### src/rtl/attn_row_score_engine.sv
`default_nettype none
// ============================================================================
// Module      : attn_row_score_engine
// Description : Accumulates N_FEAT signed Q*K products per attention score,
//               buffers N_ROW scaled scores while tracking the row maximum,
//               then streams (score - row_max) saturated to OW bits for the
//               downstream exponent/softmax stage.
// Ports       : clk, rst      - clock, synchronous active-high reset
//               s_q, s_k      - signed Q/K elements (Q0.DW-1)
//               s_vld, s_rdy  - input beat handshake
//               m_score       - saturated score - row_max (never positive)
//               m_max         - saturated row maximum, held during emit
//               m_last        - final score of the row
//               m_vld, m_rdy  - output handshake
// Revision    : 1.0 - initial release
// ============================================================================
module attn_row_score_engine #(
    parameter int DW       = 8,
    parameter int N_FEAT   = 4,
    parameter int N_ROW    = 4,
    parameter int SCALE_SH = 8,
    parameter int OW       = 8
) (
    input  logic          clk,
    input  logic          rst,
    input  logic [DW-1:0] s_q,
    input  logic [DW-1:0] s_k,
    input  logic          s_vld,
    output logic          s_rdy,
    output logic [OW-1:0] m_score,
    output logic [OW-1:0] m_max,
    output logic          m_last,
    output logic          m_vld,
    input  logic          m_rdy
);

    localparam int AW = 2*DW + $clog2(N_FEAT);
    localparam int FW = (N_FEAT > 1) ? $clog2(N_FEAT) : 1;
    localparam int RW = (N_ROW  > 1) ? $clog2(N_ROW)  : 1;

    localparam logic [0:0] S_ACCUM = 1'b0;
    localparam logic [0:0] S_EMIT  = 1'b1;

    // Clamp bounds expressed at the AW+1 bit width of the difference path.
    localparam logic signed [AW:0] c_sat_hi = {{(AW-OW+2){1'b0}}, {(OW-1){1'b1}}};
    localparam logic signed [AW:0] c_sat_lo = {{(AW-OW+2){1'b1}}, {(OW-1){1'b0}}};

    function automatic logic [OW-1:0] sat(input logic signed [AW:0] x);
        if (x > c_sat_hi)
            sat = c_sat_hi[OW-1:0];
        else if (x < c_sat_lo)
            sat = c_sat_lo[OW-1:0];
        else
            sat = x[OW-1:0];
    endfunction

    logic [0:0]            r_state;
    logic [0:0]            w_state_next;
    logic signed [AW-1:0]  r_acc;
    logic [FW-1:0]         r_feat_cnt;
    logic [RW-1:0]         r_row_cnt;
    logic [RW-1:0]         r_out_idx;
    logic signed [AW-1:0]  r_row_max;
    logic signed [AW-1:0]  r_score_buf [N_ROW];

    logic signed [2*DW-1:0] w_prod;
    logic signed [AW-1:0]   w_acc_next;
    logic signed [AW-1:0]   w_sc;
    logic signed [AW:0]     w_diff;
    logic signed [AW:0]     w_max_ext;
    logic                   w_beat;
    logic                   w_feat_done;
    logic                   w_row_done;
    logic                   w_out_hs;

    assign w_prod      = $signed(s_q) * $signed(s_k);
    assign w_acc_next  = r_acc + AW'(w_prod);
    // Score includes the product of the beat that completes it.
    assign w_sc        = w_acc_next >>> SCALE_SH;
    assign w_beat      = s_vld & s_rdy;
    assign w_feat_done = w_beat && (r_feat_cnt == FW'(N_FEAT-1));
    assign w_row_done  = w_feat_done && (r_row_cnt == RW'(N_ROW-1));
    assign w_out_hs    = m_vld & m_rdy;
    assign w_max_ext   = $signed({r_row_max[AW-1], r_row_max});
    assign w_diff      = $signed({r_score_buf[r_out_idx][AW-1], r_score_buf[r_out_idx]}) - w_max_ext;

    // State register
    always_ff @(posedge clk) begin
        if (rst)
            r_state <= S_ACCUM;
        else
            r_state <= w_state_next;
    end

    // Next-state logic
    always_comb begin
        w_state_next = r_state;
        case (r_state)
            S_ACCUM: if (w_row_done)          w_state_next = S_EMIT;
            S_EMIT:  if (w_out_hs && m_last)  w_state_next = S_ACCUM;
            default:                          w_state_next = S_ACCUM;
        endcase
    end

    // Output logic; everything is forced idle while reset is asserted.
    always_comb begin
        s_rdy   = !rst && (r_state == S_ACCUM);
        m_vld   = !rst && (r_state == S_EMIT);
        m_score = '0;
        m_max   = '0;
        m_last  = 1'b0;
        if (m_vld) begin
            m_score = sat(w_diff);
            m_max   = sat(w_max_ext);
            m_last  = (r_out_idx == RW'(N_ROW-1));
        end
    end

    // Accumulator, counters and running maximum
    always_ff @(posedge clk) begin
        if (rst) begin
            r_acc      <= '0;
            r_feat_cnt <= '0;
            r_row_cnt  <= '0;
            r_out_idx  <= '0;
            r_row_max  <= '0;
        end else begin
            if (w_beat) begin
                if (w_feat_done) begin
                    r_acc      <= '0;
                    r_feat_cnt <= '0;
                    r_row_cnt  <= w_row_done ? '0 : r_row_cnt + RW'(1);
                    // Strict compare: ties keep the earlier maximum.
                    if ((r_row_cnt == '0) || (w_sc > r_row_max))
                        r_row_max <= w_sc;
                end else begin
                    r_acc      <= w_acc_next;
                    r_feat_cnt <= r_feat_cnt + FW'(1);
                end
            end
            if (w_out_hs)
                r_out_idx <= m_last ? '0 : r_out_idx + RW'(1);
        end
    end

    // Score buffer; contents are don't-care after reset.
    always_ff @(posedge clk) begin
        if (w_feat_done)
            r_score_buf[r_row_cnt] <= w_sc;
    end

endmodule
`default_nettype wire
### config.mk
export PLATFORM = asap7
export DESIGN_NAME = attn_row_score_engine
export DESIGN_NICKNAME = d
export VERILOG_FILES = /design/src/rtl/attn_row_score_engine.sv
export SDC_FILE = /design/constraint.sdc
export NUM_CORES = 1
export LEC_CHECK = 0
export ABC_AREA = 1
export ABC_CLOCK_PERIOD_IN_PS = 980
export BUFFER_PORTS_ARGS = -buffer_cell BUFx2_ASAP7_75t_R
export CORE_AREA = 1.5 1.5 16.6 16.8
export CORNER = BC
export CTS_CLUSTER_DIAMETER = 20
export DETAILED_ROUTE_END_ITERATION = 10
export DIE_AREA = 0 0 18.1 18.3
export HOLD_SLACK_MARGIN = 12.0
export PLACE_DENSITY_LB_ADDON = 0.05
export SLEW_MARGIN = 20
export SYNTH_ARGS = -nofsm -noshare
export SYNTH_HDL_FRONTEND = slang
export SYNTH_SLANG_ARGS = --single-unit
### constraint.sdc
# times in ps, capacitances in fF
create_clock -name clk -period 980 [get_ports clk]
set_clock_uncertainty 20 [all_clocks]
set_input_delay 49 -clock clk [delete_from_list [all_inputs] [get_ports clk]]
set_output_delay 49 -clock clk [all_outputs]
set_load 0.5 [all_outputs]
# == After elaboration in Yosys (flattened, before gate mapping) ==
# Memories as Yosys holds them, arrays and structs flattened. A register that Yosys moved wholly into a read port is not among the register bits.
# Cells that the tools add are included.
# op_classes
n_addsub,5
mul,1
div,0
order_cmp,5
eq_ne,3
n_shift,0
n_mux,18
bitwise,3
n_reduce_logical,10
# ops
operator,n
8-bit 2-to-1 mux,6
"19-bit by 8-bit > comparator with 1-bit output, second input constant",1
"19-bit by 8-bit < comparator with 1-bit output, second input constant",1
18-bit by 10-bit subtractor with 19-bit output,1
18-bit by 16-bit adder with 18-bit output,1
18-bit 2-to-1 mux,1
8-bit by 8-bit multiplier with 16-bit output,1
10-bit > comparator,1
"10-bit by 8-bit > comparator with 1-bit output, second input constant",1
"10-bit by 8-bit < comparator with 1-bit output, second input constant",1
2-bit 2-to-1 mux,5
"2-bit by 1-bit adder with 2-bit output, second input constant",3
"2-bit == test, second input constant",3
1-bit logical AND,5
1-bit 2-to-1 mux,5
3-bit AND reduction,1
1-bit bitwise AND,2
2-bit zero test,1
1-bit case mux with 2 select lines,1
2-bit AND reduction,1
1-bit zero test,1
1-bit logical OR,1
1-bit NOT,1
# word_totals
regBits,35
latch_bits,0
ram_bits,72
mem_bits_ro,0
input_bits,20
output_inout_bits,19
elab_cells,52
n_memories,1
# memory_table
name,words,word_bits,rd,rd_ports_with_merged_regs,wr,line,source
r_score_buf,4,18,1,1,1,64,logic signed [AW-1:0] r_score_buf [N_ROW];

# == Longest topological paths before layout ==
# Gate-level depths: netlist (run 1).
# depth
depth_word,7
depth_mapped,32
depth_no_buf,30

# == Worst setup path after synthesis (run 1) ==
# OpenSTA, ideal clock, no wires.
# synth_path
kind,input to register
start,input port s_k[1]
end,register r_row_max[6]
arrival_ps,638.0
required_ps,944.6
path_slack_ps,306.6
cell_stages,27
path_cell_list,BUFx2 NAND2x1 FAx1 INVx1 FAx1 AND3x1 FAx1 XOR2x2 FAx1 INVx2 FAx1 INVx1 NAND2x1 OA21x2 NOR2x1 AO21x1 AO21x1 XOR2x2 AND2x2 NOR2x1 INVx1 AOI21x1 AOI21x1 NAND2x1 OAI21x1 NOR2x1 NOR2x1
# synth_via
elab_chain_cells,5
# synth_rtl
item,line,source
from (decl),27,"input logic [DW-1:0] s_k,"
8-bit by 8-bit multiplier with 16-bit output (*),76,assign w_prod = $signed(s_q) * $signed(s_k);
18-bit by 16-bit adder with 18-bit output (*),77,assign w_acc_next = r_acc + AW'(w_prod);
10-bit > comparator,134,if ((r_row_cnt == '0) || (w_sc > r_row_max))
1-bit logical OR,134,
3-bit AND reduction (no line),--,
to (signal assigned),135,r_row_max <= w_sc;
to (decl),63,logic signed [AW-1:0] r_row_max;
# Mark *: on every way between the ends. The rest lies on a longest branch, timed or not.
# A chain may end at the register's enable or synchronous reset.

# == Final worst setup path (run 1) ==
# layout_path
start,register r_acc[4]
end,register r_row_max[2]
# layout_via
elab_chain_cells,4
# layout_rtl
item,line,source
from (decl),59,logic signed [AW-1:0] r_acc;
from (signal assigned),137,r_acc <= w_acc_next;
18-bit by 16-bit adder with 18-bit output (*),77,
10-bit > comparator,134,
1-bit logical OR,134,
3-bit AND reduction (no line),--,
# Marks and branches as above.

==> results.sh, run 1 <==
export IMPL_synthCells=991
export IMPL_drc=0
export IMPL_cts_made_buffers=9
export IMPL_synth_fp_nets=1077
export IMPL_dieArea_um2=331
export IMPL_drt_wl_total_mm=2.07
export IMPL_hold_viol_final=0
export IMPL_diodes=0
export IMPL_postRouteAntennaNets=0
export IMPL_area_growth_synth_to_final_pct=4.69
export IMPL_clkTransAtPathRegs_ps=22
export IMPL_rrSetupSlack_ps=306
export IMPL_rsz0062_at_grt="no"
export IMPL_dp_final_hpwl_mm=1.67
export IMPL_io_buffers=38
export IMPL_hold_depth=1
export IMPL_die_height_um=18.3
export IMPL_clockBufferDepth=2
export IMPL_gr_total_overflow=0
export IMPL_core_area_um2=228
export IMPL_post_cts_setup_buffers=0
export IMPL_critPathArrivalTime_ps=695
export IMPL_worstHoldStart="r_feat_cnt[0]"
export IMPL_std_cell_rows=56
export IMPL_yosysSeqAreaShare_pct=20.0
export IMPL_fin_tns_setup_ps=0
export IMPL_routed_via_count=7384
export IMPL_post_route_util_pct=51.5
export IMPL_grt_pass1_wl_mm=3.37
export IMPL_worstRegToRegCells=27
export IMPL_m3_length_mm=1.04
export IMPL_wl_m2_um=905
export IMPL_clkSinkCount=77
export IMPL_gp_congestion=0.587
export IMPL_wl_m4_um=99
export IMPL_cts_tree="done"
export IMPL_outcome="finished clean"
export IMPL_hp_class="reg2reg"
export IMPL_drt_initial_drc_count=137
export IMPL_die_w_um=18.1
export IMPL_post_drt_wl_per_cell_um=1.84
export IMPL_root_buffer="BUFx4"
export IMPL_final_cell_mix="INVx1 (174), AO21x1 (124), NOR2x1 (124)"
export IMPL_grt_max_degree=32
export IMPL_max_freq_ghz=1.48
export IMPL_synth_ff_latch_count=77
export IMPL_syn_cell_area_um2=112
export IMPL_ctsResizeCount=0
export IMPL_worstPathMaxFanout=10
export IMPL_cp_end_kind="flop"
export IMPL_drive_gt1_share_pct=25.6
export IMPL_ys_flop_type="DFFHQNx1"
export IMPL_ioPinCount=39
export IMPL_maxCapViolCount=0
export IMPL_setup_viol=0
export IMPL_synth_distinct_cells=38
export IMPL_start_util_pct=49.2
export IMPL_cp_start_kind="flop"
export IMPL_fin_crit_ps=674
export IMPL_rr_startpoint="r_acc[4]"
export IMPL_hold_end="r_feat_cnt[0]"
export IMPL_worstMarginPinSlew_ps=150
export IMPL_critPathRequiredTime_ps=1001
export IMPL_vias_per_cell=6.55
export IMPL_maxSlewHeadroom_pct=53.1
export IMPL_cts_htree_levels=3
export IMPL_nets=1096
export IMPL_layout_commonest_cell="INVx1"
export IMPL_grt_pass1_vias=6853
export IMPL_synth_warnings=1
export IMPL_cts_hold_buf=7
export IMPL_clk_latency_ps=49
export IMPL_slew_violations=0
export IMPL_track_usage_pct=7.78
export IMPL_syn_avg_cell_area_um2=0.113
export IMPL_dr_pass1_iters=2
export IMPL_critPathKind="reg2reg"
export IMPL_finalCritPeriodShare_pct=68.8
export IMPL_rr_endpoint="r_row_max[2]"
export IMPL_async_flop_share_pct=0
==> per-stage QoR <==
step / cells / setup slack, ps / hold WS (ps) / area [um2]
3_3_place_gp: 1104 / 267 / 15.9 / 115
4_1_cts: 1127 / 305 / 15.8 / 117
6_report: 1127 / 306 / 16.0 / 117
5_1_grt: 1127 / 280 / 15.7 / 117
3_5_place_dp: 1104 / 258 / 16.1 / 115
2_1_floorplan: 991 / 307 / 15.1 / 112
==> logic make-up (layout without fill, tap and decap cells) <==
logic type      Yosys count  in the layout  synth area share, %
buf+inv                 219            243                 10.2
flops                    77             77                 20.0
xor+xnor                 70             70                 10.0
compound gates          242            242                 22.2
simple gates            317            317                 25.5
fa+ha+maj                66             66                 12.0
==> synth_stat cells, types with 7 or more instances <==
cell	instances	share of area (%)
INVx1	174	6.8
AO21x1	124	9.7
NOR2x1	124	9.7
AND2x2	78	6.1
DFFHQNx1	77	20
NAND2x1	67	5.2
FAx1	66	12
XOR2x2	57	8.2
OAI21x1	36	3.7
BUFx2	29	1.9
AOI21x1	28	2.9
AND3x1	26	2.0
OA21x2	23	2.1
XNOR2x2	11	1.6
OAI22x1	9	1.2
OR2x2	9	0.70
AO22x1	8	0.94
INVx2	7	0.36
==> registers in the layout, indices dropped and copies added, names as in the netlist, named ones only <==
signal	cells
r_row_max	10
r_acc	18
r_state	1
r_out_idx	2
r_row_cnt	2
r_feat_cnt	2
r_score_buf	40
==> area by class of cell <==
cell class / instances / area, um2
clock buffer: 10 / 1.15
clock inverter: 6 / 0.875
sequential: 77 / 22.5
inverter: 181 / 8.02
timing repair buffer: 46 / 3.37
multi-input combinational: 695 / 78.3
fill: 1294 / 110
tap: 112 / 3.27
==> critical path, stage by stage (launching register included) <==
cell and delay [ps]:
DFFHQNx1 48, FAx1 41, INVx1 13, FAx1 71, AND3x1 32, FAx1 75
XOR2x2 35, FAx1 21, INVx2 14, FAx1 18, INVx1 16, NAND2x1 12
OA21x2 19, NOR2x1 12, OR2x2 19, XOR2x2 26, INVx2 12, NAND2x1 16
NAND2x1 13, NOR2x1 11, NAND2x1 11, NOR2x1 10, NAND2x1 8, OAI21x1 11
NOR2x1 9, AOI21x1 39, NOR2x1 17, NOR2x1 10
==> how the worst max path moves through the flow <==
stage                  start      endpoint  slack (ps)  cells after the start
global placement      s_k[1]  r_row_max[9]         267                     29
detailed placement    s_k[1]  r_row_max[9]         258                     29
global route        r_acc[4]  r_row_max[3]         280                     27
CTS                 r_acc[4]  r_row_max[9]         305                     27
finish              r_acc[4]  r_row_max[2]         306                     27
floorplan             s_k[1]  r_row_max[6]         307                     27
==> routing by layer <==
layer | up-vias | share of wire (%) | GRT usage, %
M2 | 4178 | 44 | 18.7
M4 | 24 | 4.8 | 1.27
M1 | 2973 | - | -
M3 | 209 | 50 | 16.1
M5 | 0 | 1.3 | 1.56
M7 | - | 0 | 0
M6 | 0 | 0 | 0
Power of run 1 is left out: the tool's default activity adds up to more than one toggle a clock period on the data nets, which glitch-free logic cannot reach.
==> run 2: changes to the inputs <==
--- a/config.mk
+++ b/config.mk
@@ -6,7 +6,7 @@
 export NUM_CORES = 1
 export LEC_CHECK = 0
 export ABC_AREA = 1
-export ABC_CLOCK_PERIOD_IN_PS = 980
+export ABC_CLOCK_PERIOD_IN_PS = 580
 export BUFFER_PORTS_ARGS = -buffer_cell BUFx2_ASAP7_75t_R
 export CORE_AREA = 1.5 1.5 16.6 16.8
 export CORNER = BC
==> constraint.sdc (replaced) <==
# times in ps, capacitances in fF
create_clock -name clk -period 580 [get_ports clk]
set_clock_uncertainty 20 [all_clocks]
set_input_delay 29 -clock clk [delete_from_list [all_inputs] [get_ports clk]]
set_output_delay 29 -clock clk [all_outputs]
set_load 0.5 [all_outputs]
==> run 2 against run 1 <==
Against the previous run:
- via count grew 6.0%
- hold slack lost 1.1 ps
- critical endpoint is now r_row_max[6]
- first-iteration DRC count shrank 29%
- wire length grew 2.3%
- worst setup slack lost 300 ps
- register-to-register slack lost 300 ps
- die area is the same
- non-clock buffer count grew 123
- critical path type unchanged
- final cell count grew 11%
- global-route usage grew 0.33 points
==> results.sh, run 2 (synthesis gave the netlist of run 1 again) <==
export IMPL_setup_viol=0
export IMPL_clockBufferDepth=2
export IMPL_cpPeakStageDelay_ps=47
export IMPL_cts_made_buffers=9
export IMPL_reg_largest_list="r_score_buf: 40 flops, r_acc: 18 flops, r_row_max: 10 flops"
export IMPL_rrSetupSlack_ps=4
export IMPL_seq_area_um2=22.5
export IMPL_hp_class="in2reg"
export IMPL_worstHoldStart="s_vld"
export IMPL_clkTransAtPathRegs_ps=21
export IMPL_gr_total_overflow=0
export IMPL_post_drt_wl_per_cell_um=1.70
export IMPL_cpLargestDelayFamily="adder cells"
export IMPL_drt_initial_drc_count=97
export IMPL_drt_wl_total_mm=2.12
export IMPL_drive_gt1_share_pct=34.4
export IMPL_rr_startpoint="r_acc[6]"
export IMPL_fin_crit_ps=576
export IMPL_diodes=0
export IMPL_clk_latency_ps=49
export IMPL_worstRegToRegCells=28
export IMPL_final_cell_mix="INVx1 (172), AO21x1 (124), NOR2x1 (123)"
export IMPL_slew_violations=0
export IMPL_whs_ps=14.9
export IMPL_layout_commonest_cell="INVx1"
export IMPL_hold_viol_final=0
export IMPL_hold_end="r_acc[4]"
export IMPL_clkSinkCount=77
export IMPL_postRouteAntennaNets=0
export IMPL_cts_tree="done"
export IMPL_rsz0062_at_grt="yes"
export IMPL_worstMarginPinSlew_ps=150
export IMPL_track_usage_pct=8.11
export IMPL_drc=0
export IMPL_dp_final_hpwl_mm=1.79
export IMPL_critPathArrivalTime_ps=597
export IMPL_grt_pass1_wl_mm=3.54
export IMPL_multi_input_area_um2=78.8
export IMPL_std_cell_rows=56
export IMPL_vias_per_cell=6.26
export IMPL_dr_pass1_iters=2
export IMPL_cp_num_buf_inv=5
export IMPL_grt_pass1_vias=7303
export IMPL_critPathRequiredTime_ps=601
export IMPL_fill_cells=1365
export IMPL_largest_register="r_score_buf"
export IMPL_finalCritPeriodShare_pct=99.3
export IMPL_maxSlewHeadroom_pct=53.1
export IMPL_critPathKind="reg2reg"
export IMPL_die_height_um=18.3
export IMPL_grt_max_degree=32
export IMPL_outcome="finished clean"
export IMPL_start_util_pct=49.2
export IMPL_gp_congestion=0.568
export IMPL_cp_start_kind="flop"
export IMPL_ioPinCount=39
export IMPL_rr_endpoint="r_row_max[6]"
export IMPL_cts_htree_levels=3
export IMPL_critical_path_slowest_cell="FAx1"
export IMPL_maxCapViolCount=0
export IMPL_largest_reg_flops=40
export IMPL_max_freq_ghz=1.74
export IMPL_area_growth_synth_to_final_pct=15.2
export IMPL_routed_via_count=7830
export IMPL_core_area_um2=228
export IMPL_cp_end_kind="flop"
export IMPL_root_buffer="BUFx4"
export IMPL_io_buffers=38
export IMPL_worstPathMaxFanout=5
export IMPL_die_w_um=18.1
export IMPL_hold_depth=6
export IMPL_dieArea_um2=331
export IMPL_nets=1219
-- run 2: metal layers --
layer,routed length (um),share of wire (%),track usage (%)
M7,0,0,0
M6,0,0,0
M5,35,1.6,1.70
M3,1090,52,17.0
M4,110,5.2,1.45
M2,882,42,19.1
-- run 2: worst register-to-register path, delay by kind of cell, from the launching register on --
family	cells	stage delay, ps
xor gates and xnor gates	1	28
buffers and inverters	5	78
and+or+nand+nor	13	150
adders and majority gates	5	194
DFF	1	47
AOI/OAI and AO/OA	4	52
-- run 2: repair_timing --
action                                  CTS  global route
hold buffers                             10             0
setup buffers                             0             2
pin swaps                                 1             3
endpoints found under the setup margin    7            10
hold endpoints to repair                  8             0
resized for setup                         0             3
gates cloned                              0             1
-- run 2: cell type report --
cell class,count,area share [%]
clock inverters,5,0.384
clock buffers,11,1.11
multi-input cells,695,61.0
flip-flops and latches,77,17.4
well taps,112,2.53
repair buffers,169,11.4
inverters,181,6.24
-- run 2: stage by stage --
stage	TNS, ps	utilization [%]	cell area, um2	instances	setup slack (ps)
floorplan	-424	-	113	991	-47.1
global placement	-342	55.4	126	1221	-34.8
detailed placement	-397	55.4	126	1221	-40.7
CTS	0	56.5	129	1247	1.90
global route	-191	56.7	129	1250	-20.9
finish	0	56.7	129	1250	4.20
-- run 2: how the worst max path moves through the flow --
stage / startpoint / endpoint / cells past startpoint
after detailed placement: s_k[1] / r_row_max[6] / 29
after global placement: s_k[4] / r_row_max[7] / 28
after floorplan: s_k[1] / r_row_max[6] / 27
after CTS: r_acc[6] / r_row_max[0] / 27
final: r_acc[6] / r_row_max[6] / 28
after global routing: r_acc[6] / r_row_max[7] / 28
Power of run 2 is left out for the same reason.
==> run 3: changes to the inputs <==
--- a/config.mk
+++ b/config.mk
@@ -7,12 +7,12 @@
 export LEC_CHECK = 0
 export ABC_AREA = 1
 export ABC_CLOCK_PERIOD_IN_PS = 580
-export BUFFER_PORTS_ARGS = -buffer_cell BUFx2_ASAP7_75t_R
-export CORE_AREA = 1.5 1.5 16.6 16.8
+export BUFFER_PORTS_ARGS = -buffer_cell BUFx4_ASAP7_75t_R
+export CORE_AREA = 1.5 1.5 21 21.2
 export CORNER = BC
 export CTS_CLUSTER_DIAMETER = 20
 export DETAILED_ROUTE_END_ITERATION = 10
-export DIE_AREA = 0 0 18.1 18.3
+export DIE_AREA = 0 0 22.5 22.7
 export HOLD_SLACK_MARGIN = 12.0
 export PLACE_DENSITY_LB_ADDON = 0.05
 export SLEW_MARGIN = 20
==> run 3 against run 2 <==
Against the previous run:
- hold slack improved by 1.5 ps
- final cell count increased by 4.1%
- wire length grew 17%
- sequential share of layout area fell by 0.55 points
- utilization decreased by 21 points
- cell area is 3.3% higher
- largest cell class unchanged
==> results.sh, run 3 (synthesis gave the netlist of run 1 again) <==
export IMPL_outcome="finished clean"
export IMPL_critPathRequiredTime_ps=600
export IMPL_worstHoldStart="r_feat_cnt[0]"
export IMPL_maxCapViolCount=0
export IMPL_rrSetupSlack_ps=5
export IMPL_dieArea_um2=511
export IMPL_diodes=0
export IMPL_rsz0062_at_grt="yes"
export IMPL_fin_ws_ps=5.02
export IMPL_die_w_um=22.5
export IMPL_drive_gt1_share_pct=35.9
export IMPL_clkSinkCount=77
export IMPL_drc=0
export IMPL_grt_pass1_vias=7641
export IMPL_worstPathMaxFanout=5
export IMPL_cts_made_buffers=9
export IMPL_final_cell_mix="INVx1 (172), BUFx3 (132), AO21x1 (124)"
export IMPL_finalCritPeriodShare_pct=99.1
export IMPL_cp_end_kind="flop"
export IMPL_setup_viol=0
export IMPL_clockBufferDepth=2
export IMPL_ioPinCount=39
export IMPL_io_buffers=38
export IMPL_critPathKind="reg2reg"
export IMPL_start_util_pct=29.7
export IMPL_rr_startpoint="r_acc[6]"
export IMPL_hold_depth=1
export IMPL_rr_endpoint="r_row_max[3]"
export IMPL_final_cell_area_um2=133
export IMPL_reg_largest_list="r_score_buf: 40 flops, r_acc: 18 flops, r_row_max: 10 flops"
export IMPL_drt_initial_drc_count=117
export IMPL_cts_htree_levels=3
export IMPL_track_usage_pct=6.11
export IMPL_cpPeakStageDelay_ps=51
export IMPL_postRouteAntennaNets=0
export IMPL_hp_class="reg2reg"
export IMPL_place_ws_ps=-44.6
export IMPL_worstMarginPinSlew_ps=152
export IMPL_hold_end="r_feat_cnt[0]"
export IMPL_largest_reg_flops=40
export IMPL_std_cell_rows=72
export IMPL_fin_crit_ps=575
export IMPL_gp_congestion=0.549
export IMPL_nets=1238
export IMPL_core_area_um2=378
export IMPL_largest_register="r_score_buf"
export IMPL_grt_pass1_wl_mm=3.96
export IMPL_critPathArrivalTime_ps=595
export IMPL_layout_commonest_cell="INVx1"
export IMPL_gr_total_overflow=0
export IMPL_dr_pass1_iters=3
export IMPL_dpl_cell_area_um2=130
export IMPL_post_route_util_pct=35.3
export IMPL_die_height_um=22.7
export IMPL_worstRegToRegCells=28
export IMPL_dp_final_hpwl_mm=2.13
export IMPL_wl_m2_mm=1.10
export IMPL_post_drt_wl_per_cell_um=1.91
export IMPL_routed_via_count=7733
export IMPL_root_buffer="BUFx4"
export IMPL_m3_length_mm=1.29
export IMPL_vias_per_cell=5.94
export IMPL_grt_max_degree=33
export IMPL_drt_wl_total_mm=2.49
export IMPL_maxSlewHeadroom_pct=52.6
export IMPL_whs_ps=16.4
export IMPL_wl_m4_um=72
export IMPL_clkTransAtPathRegs_ps=21
export IMPL_area_growth_synth_to_final_pct=19.0
export IMPL_max_freq_ghz=1.74
export IMPL_critical_path_slowest_cell="FAx1"
export IMPL_cp_start_kind="flop"
export IMPL_slew_violations=0
export IMPL_hold_viol_final=0
export IMPL_cts_tree="done"
export IMPL_clk_latency_ps=50
-- run 3: changes by cell type in the layout (fill, tap and decap cells not counted), sizes merged --
| cell | before | now |
|---|---|---|
| INV | 186 | 185 |
| BUF | 180 | 200 |
-- run 3: how the worst max path moves through the flow --
stage	from	endpoint	slack, ps	cells past startpoint
3_5_place_dp	s_k[4]	r_row_max[2]	-45	30
2_1_floorplan	s_k[1]	r_row_max[6]	-47	27
5_1_grt	r_acc[6]	r_row_max[2]	-22	28
6_report	r_acc[6]	r_row_max[3]	5	28
3_3_place_gp	s_k[4]	r_row_max[7]	-42	30
4_1_cts	r_acc[6]	r_row_max[3]	-2	28
-- run 3: per-stage QoR --
| stage | instances | TNS (ps) |
|---|---|---|
| after global routing | 1301 | -211 |
| after global placement | 1271 | -417 |
| final | 1301 | 0 |
| after CTS | 1298 | -5.62 |
| after detailed placement | 1271 | -443 |
| after floorplan | 991 | -424 |
-- run 3: layout make-up --
| class | instances | area (um2) |
|---|---|---|
| fill | 2007 | 245 |
| clock buffer | 12 | 1.87 |
| multi-input combinational | 695 | 79.0 |
| inverter | 181 | 8.06 |
| sequential | 77 | 22.5 |
| tap | 144 | 4.20 |
| clock inverter | 4 | 0.408 |
| timing repair buffer | 188 | 17.4 |
-- run 3: worst max-delay path: cells and delay by family (launching register included) --
kind                       cells  cell delay (ps)
AOI/OAI and AO/OA              3               43
xor gates and xnor gates       1               29
and+or+nand+nor               14              152
adders and majority gates      5              193
buffers and inverters          5               76
DFF                            1               48
-- run 3: timing repair --
item                                    4_1_cts  5_1_grt
pin swaps                                    18        1
hold buffers                                  9        0
endpoints found under the setup margin       10       10
cloned                                        1        0
hold endpoints to repair                      8        0
resized for setup                             4        3
setup buffers                                 1        3
-- run 3: routing by layer --
| layer | part of all wire [%] | vias to the layer above | track usage (%) |
|---|---|---|---|
| M7 | 0 | - | 0 |
| M6 | 0 | 0 | 0 |
| M5 | 1.0 | 0 | 0.844 |
| M4 | 2.9 | 20 | 1.08 |
| M3 | 52 | 139 | 13.2 |
| M2 | 44 | 4317 | 14.2 |
| M1 | - | 3257 | - |
Power of run 3 is left out for the same reason.
